<file path="src/rtl/cache_types.sv">
// Shared types for the cache hierarchy.
//   arb_state_t - pmem arbiter grant state
//   arb_side_t  - which requester holds or last held the pmem grant
//   LINE_W      - cache line / pmem data width in bits
//   pick_side   - priority picker used by the arbiter when leaving IDLE
package cache_types;

   localparam int unsigned LINE_W = 256;

   typedef enum logic [1:0] {
      IDLE,
      GRANT_I,
      GRANT_D
   } arb_state_t;

   typedef enum logic {
      SIDE_I,
      SIDE_D
   } arb_side_t;

   // Only meaningful when at least one request is present. Under contention the
   // data side wins unless alternation is enabled, in which case the side that
   // did not hold the previous grant wins.
   function automatic arb_side_t pick_side(input logic      i_req,
                                           input logic      d_req,
                                           input logic      round_robin,
                                           input arb_side_t last);
      arb_side_t side;
      if (!d_req) begin
         side = SIDE_I;
      end else if (!i_req) begin
         side = SIDE_D;
      end else if (round_robin) begin
         side = (last == SIDE_D) ? SIDE_I : SIDE_D;
      end else begin
         side = SIDE_D;
      end
      return side;
   endfunction

endpackage

</file>
<file path="src/rtl/pmem_arbiter.sv">
// Arbitrates the single physical-memory line port between the instruction
// cache (I side, reads only) and the data cache (D side, reads and write-backs).
// One requester is granted at a time; the grant is held until pmem completes,
// then the arbiter spends one cycle in IDLE before sampling requests again.
//
// Ports:
//   clk, rst                 clock, synchronous active-high reset
//   i_read, i_address        I-side line read request and address
//   i_rdata, i_resp          I-side line data and one-cycle completion pulse
//   d_read, d_write          D-side line read / write-back requests
//   d_address, d_wdata       D-side address and write-back line
//   d_rdata, d_resp          D-side line data and one-cycle completion pulse
//   pmem_read, pmem_write    physical memory command
//   pmem_address, pmem_wdata physical address and write data
//   pmem_rdata               physical read data
//   pmem_resp, pmem_error    physical completion; error completes like resp
module pmem_arbiter #(
   parameter int unsigned LINE_W      = cache_types::LINE_W,
   parameter int unsigned ROUND_ROBIN = 0
) (
   input  logic              clk,
   input  logic              rst,

   input  logic              i_read,
   input  logic [31:0]       i_address,
   output logic [LINE_W-1:0] i_rdata,
   output logic              i_resp,

   input  logic              d_read,
   input  logic              d_write,
   input  logic [31:0]       d_address,
   input  logic [LINE_W-1:0] d_wdata,
   output logic [LINE_W-1:0] d_rdata,
   output logic              d_resp,

   output logic              pmem_read,
   output logic              pmem_write,
   output logic [31:0]       pmem_address,
   output logic [LINE_W-1:0] pmem_wdata,
   input  logic [LINE_W-1:0] pmem_rdata,
   input  logic              pmem_resp,
   input  logic              pmem_error
);

   import cache_types::*;

   arb_state_t state;
   arb_side_t  last_grant;

   logic d_req;
   logic done;
   logic rr_en;

   assign d_req = d_read | d_write;
   assign done  = pmem_resp | pmem_error;
   assign rr_en = (ROUND_ROBIN != 0);

   // Requests are only looked at in IDLE, so a request raised mid-grant waits
   // and a request dropped in the cycle after resp is never re-granted.
   always_ff @(posedge clk) begin
      if (rst) begin
         state      <= IDLE;
         last_grant <= SIDE_I;
      end else begin
         unique case (state)
            IDLE: begin
               if (i_read | d_req) begin
                  if (pick_side(i_read, d_req, rr_en, last_grant) == SIDE_D) begin
                     state      <= GRANT_D;
                     last_grant <= SIDE_D;
                  end else begin
                     state      <= GRANT_I;
                     last_grant <= SIDE_I;
                  end
               end
            end
            GRANT_I, GRANT_D: begin
               if (done) begin
                  state <= IDLE;
               end
            end
            default: state <= IDLE;
         endcase
      end
   end

   // Command mux: driven from the registered state so requests only reach pmem
   // through the address/data selection, never through the grant decision.
   always_comb begin
      pmem_read    = 1'b0;
      pmem_write   = 1'b0;
      pmem_address = '0;
      pmem_wdata   = '0;
      unique case (state)
         GRANT_I: begin
            pmem_read    = 1'b1;
            pmem_address = i_address;
         end
         GRANT_D: begin
            // A simultaneous read and write from the D side resolves to the write.
            pmem_read    = d_read & ~d_write;
            pmem_write   = d_write;
            pmem_address = d_address;
            pmem_wdata   = d_wdata;
         end
         default: ;
      endcase
   end

   assign i_resp  = (state == GRANT_I) & done;
   assign d_resp  = (state == GRANT_D) & done;
   assign i_rdata = pmem_rdata;
   assign d_rdata = pmem_rdata;

`ifndef SYNTHESIS
   a_d_rw_conflict : assert property (@(posedge clk) disable iff (rst)
      (state == GRANT_D) |-> !(d_read && d_write))
      else $error("pmem_arbiter: d_read and d_write both asserted");

   a_i_drop : assert property (@(posedge clk) disable iff (rst)
      ((state == GRANT_I) && !done) |-> i_read)
      else $error("pmem_arbiter: i_read dropped during grant");

   a_d_drop : assert property (@(posedge clk) disable iff (rst)
      ((state == GRANT_D) && !done) |-> d_req)
      else $error("pmem_arbiter: d request dropped during grant");

   a_idle_resp : assert property (@(posedge clk) disable iff (rst)
      (state == IDLE) |-> !done)
      else $error("pmem_arbiter: pmem completion while idle");
`endif

endmodule

</file>
<file path="config.mk">
export PLATFORM = asap7
export DESIGN_NAME = pmem_arbiter
export DESIGN_NICKNAME = d
export VERILOG_FILES = /design/src/rtl/cache_types.sv /design/src/rtl/pmem_arbiter.sv
export SDC_FILE = /design/constraint.sdc
export NUM_CORES = 1
export LEC_CHECK = 0
export ABC_AREA = 1
export BUFFER_PORTS_ARGS = -buffer_cell BUFx2_ASAP7_75t_R
export CORE_AREA = 2.5 2.5 45.4 45.6
export CORNER = WC
export CTS_CLUSTER_SIZE = 24
export DETAILED_ROUTE_END_ITERATION = 7
export DIE_AREA = 0 0 47.9 48.1
export HOLD_SLACK_MARGIN = 6.0
export PLACE_DENSITY = 0.35
export SYNTH_ARGS = -nofsm -noshare
export SYNTH_HDL_FRONTEND = slang
export SYNTH_SLANG_ARGS = --single-unit
</file>
<file path="constraint.sdc">
# times in ps, capacitances in fF
create_clock -name clk -period 320 [get_ports clk]
set_input_delay 32 -clock clk [delete_from_list [all_inputs] [get_ports clk]]
set_output_delay 32 -clock clk [all_outputs]
set_load 5 [all_outputs]
</file>
======== Yosys cells after proc, flatten, opt, wreduce, memory -nomap -nowiden ========
Index checks and enable logic that the tools add are counted.
word-level totals
  bits in registers ....................... 2
  input port bits ......................... 583
  word-level logic and storage cells ...... 27
  output and inout bits ................... 804
operators by class
  equal/unequal tests ..................... 4
  mux-type cells .......................... 12
  reductions and logical operators ........ 3
  bitwise operators ....................... 7
operators with widths
  cell                                                              number
  256-bit two-way mux                                               1
  32-bit case mux with 2 select lines                               1
  2-bit two-way mux                                                 3
  1-bit two-way mux                                                 5
  2-bit != test (second input constant)                             2
  2-bit case mux with 2 select lines                                1
  1-bit bitwise AND                                                 3
  1-bit OR                                                          3
  2-bit by 1-bit == test with 1-bit output (second input constant)  1
  2-bit == test (second input constant)                             1
  2-bit zero test                                                   1
  1-bit case mux with 2 select lines                                1
  2-bit AND reduction                                               1
  2-bit OR reduction                                                1
  1-bit NOT                                                         1

======== Logic depth before layout (Yosys ltp) ========
  depth in word-level cells ............... 8
  gate-level depth with buffers ........... 7

======== Worst setup path after synthesis ========
No wires, ideal clock.
  path type ............................... register to output
  from .................................... reg state[1]
  to ...................................... out pmem_wdata[100]
  required time ........................... 288.0 ps
  arrival time ............................ 286.5 ps
  cell stages (with the launch flop) ...... 5
  setup slack ............................. 1.5 ps
  cells stage by stage .................... DFFHQNx1 INVx3 BUFx4f BUFx3 AND3x1
on the way
  word-level cells in the longest chain between the ends .. 2
ends and longest elaborated chain
  item                      line                RTL
  start: declaration        pmem_arbiter.sv:47  arb_state_t state;
  start signal: assignment  pmem_arbiter.sv:62  state <= IDLE;
  start signal: assignment  pmem_arbiter.sv:69  state <= GRANT_D;
  start signal: assignment  pmem_arbiter.sv:72  state <= GRANT_I;
  2-bit == test             pmem_arbiter.sv:94  unique case (state)
  256-bit two-way mux       pmem_arbiter.sv:94
  end: declaration          pmem_arbiter.sv:39  output logic [LINE_W-1:0] pmem_wdata,
No other way between the ends.

======== Worst setup path in the final report ========
  from .................................... reg state[0]
  to ...................................... out pmem_wdata[164]
Same word-level chain as after synthesis.

==> results.sh <==
export IMPL_detail_route_vias_per_cell=6.844
export IMPL_post_route_drc_count=0
export IMPL_power_density_nw_per_um2=5304
export IMPL_die_y_um=48.10
export IMPL_fin_ws_ps=-115.5
export IMPL_ant_nets=0
export IMPL_status="complete, but fails checks"
export IMPL_grtUsageTotal=0.08372
export IMPL_slew_headroom=0.5060
export IMPL_grt_max_degree=54
export IMPL_largest_register_ffs=2
export IMPL_dr_pass1_iters=4
export IMPL_crit_type="reg2out"
export IMPL_yosys_warnings=1
export IMPL_post_drt_wl_per_cell_um=12.29
export IMPL_grt_pass1_wl_um=19090
export IMPL_max_clock_freq_mhz=2296
export IMPL_cp_arrival_ps=403
export IMPL_layout_nets=1575
export IMPL_synth_cell_types=21
export IMPL_diodes=0
export IMPL_dieArea_um2=2304
export IMPL_largest_registers="state (2)"
export IMPL_yosys_area_top_type_share=0.5380
export IMPL_first_global_vias=8821
export IMPL_die_w_um=47.90
export IMPL_utilization=0.05758
export IMPL_period_minus_slack_ps=435.5
export IMPL_slew_violations=0
export IMPL_cts_made_buffers=3
export IMPL_rows=158
export IMPL_m2_length_um=3004
export IMPL_wl_m3_um=3534
export IMPL_cp_max_fo=20
export IMPL_detailed_place_hpwl_um=16420
export IMPL_rsz0062_at_grt="yes"
export IMPL_power_leakage_nw=1873
export IMPL_ios=1387
export IMPL_wl_m4_um=5297
export IMPL_insertion_delay_ps=47
export IMPL_fin_crit_sh=1.361
export IMPL_core_region_area_um2=1827
export IMPL_ir_drop_v=0.001883
export IMPL_whs_path_depth=3
export IMPL_cts_sink_count=2
export IMPL_hold_start="rst"
export IMPL_setup_violations=293
export IMPL_gp_congestion=0.6210
export IMPL_rrSetupSlack_ps=-4
export IMPL_syn_area_um2=73.03
export IMPL_tightest_slew_ps=158.1
export IMPL_worst_clock_skew_ps=0.9557
export IMPL_ys_seq_area_frac=0.007986
export IMPL_cap_violations=0
export IMPL_cts_max_level=1
export IMPL_tritoncts="built"
export IMPL_postCtsSetupRepairBufs=0
export IMPL_r2r_end="state[0]"
export IMPL_grt_overflow_total=0
export IMPL_syn_num_nets=1477
export IMPL_final_common_cell="BUFx2"
export IMPL_finalHoldViolations=0
export IMPL_r2r_start="state[0]"
export IMPL_final_cell_mix="BUFx2 (439), AND3x1 (247), BUFx6f (106), BUFx3 (97), AO22x2 (29)"
export IMPL_hold_path_end="state[1]"
export IMPL_total_power_mw=0.5579
export IMPL_crit_required_ps=288
export IMPL_start_util=0.03998
export IMPL_n_fill_cell=6794
export IMPL_violations="setup timing"
export IMPL_avgSynthCellArea_um2=0.08169
export IMPL_cts_root_buf="BUFx16f"
export IMPL_yosys_top_cells_area="BUFx2 (54%), AND3x1 (31%), AO22x2 (5.8%)"
export IMPL_post_place_ws_ps=-119.4
export IMPL_layout_drive_gt1_share=0.7265
export IMPL_areaGrowthSynthToFinish_pct=44.02
export IMPL_rr_worst_depth=7
export IMPL_cts_buffer_depth=2
export IMPL_setup_tns_ps=-29335
export IMPL_regMostFlops="state"
export IMPL_cp_end_kind="output pin"
export IMPL_ys_seq_elements=2
export IMPL_hp_class="in2reg"
export IMPL_startpoint_type="register"
export IMPL_drtIter0Drc=228
export IMPL_yosysTopAreaCell="BUFx2"
export IMPL_clkTransAtPathRegs_ps=9
export IMPL_whs_ps=31.57
export IMPL_vias=9492
export IMPL_wirelength_um=17050
export IMPL_port_buffers=618
export IMPL_synthCells=894
[synth_stat cells, drive strengths merged]
cell and number:
BUF 575, AND3 256, AO22 32, INV 9, NAND2 5, NOR2 4
AOI21 3, AND2 2, AO21 2, DFFHQN 2, OAI21 2, NOR3 1
OR2 1
[power by group]
group	internal, mW	switching, mW	leakage (nW)
Combinational	0.202	0.286	1840
Clock	0.0527	0.00798	22.2
Sequential	0.00680	0.000539	6.56
Total	0.261	0.295	1870
[kinds of logic after synthesis]
family / after synthesis / share of synthesized area
simple gates: 269 / 0.3248
flops: 2 / 0.007986
compound gates: 39 / 0.07367
buf+inv: 584 / 0.5935
[metrics by stage]
step | cell area (µm²) | instances
floorplan | 73.03 | 894
global placement | 91.24 | 1373
detailed placement | 91.24 | 1373
CTS | 98.44 | 1387
global route | 105.2 | 1387
finish | 105.2 | 1387
[layer usage]
metal | up-vias | part of all wire | global-route usage
M1 | 2619 | - | -
M2 | 4294 | 0.18 | 0.08070
M3 | 1190 | 0.21 | 0.07562
M4 | 1116 | 0.31 | 0.1438
M5 | 219 | 0.28 | 0.1347
M6 | 54 | 0.025 | 0.01899
M7 | - | 0.0049 | 0.003371
[worst max-delay path: stages, from the launching register on]
cell,delay [ps]
DFFHQNx3,118
BUFx6f,45
BUFx16f,40
BUFx12f,50
AND3x1,30
BUFx3,38
[what timing repair did]
item	in CTS	in global routing
pin swaps	7	29
endpoints found under the setup margin	293	293
hold buffers	1	0
hold endpoints to repair	1	0
gates resized for setup	195	180
gates cloned	9	0
[how the worst max path moves through the flow]
stage | from | to
floorplan | state[1] | pmem_wdata[100]
global placement | state[0] | pmem_wdata[224]
detailed placement | state[0] | pmem_wdata[133]
CTS | state[0] | pmem_wdata[174]
global route | state[0] | pmem_wdata[226]
finish | state[0] | pmem_wdata[164]
[layout make-up]
type / instances / area [µm²] / share of cell area
clock buffer: 4 / 1.035 / 0.009842
timing repair buffer: 668 / 62.14 / 0.5908
inverter: 9 / 0.6124 / 0.005822
tap: 396 / 11.55 / 0.1098
sequential: 2 / 0.6124 / 0.005822
multi-input combinational: 308 / 29.23 / 0.2779
Power figures use the tool's default switching activity.
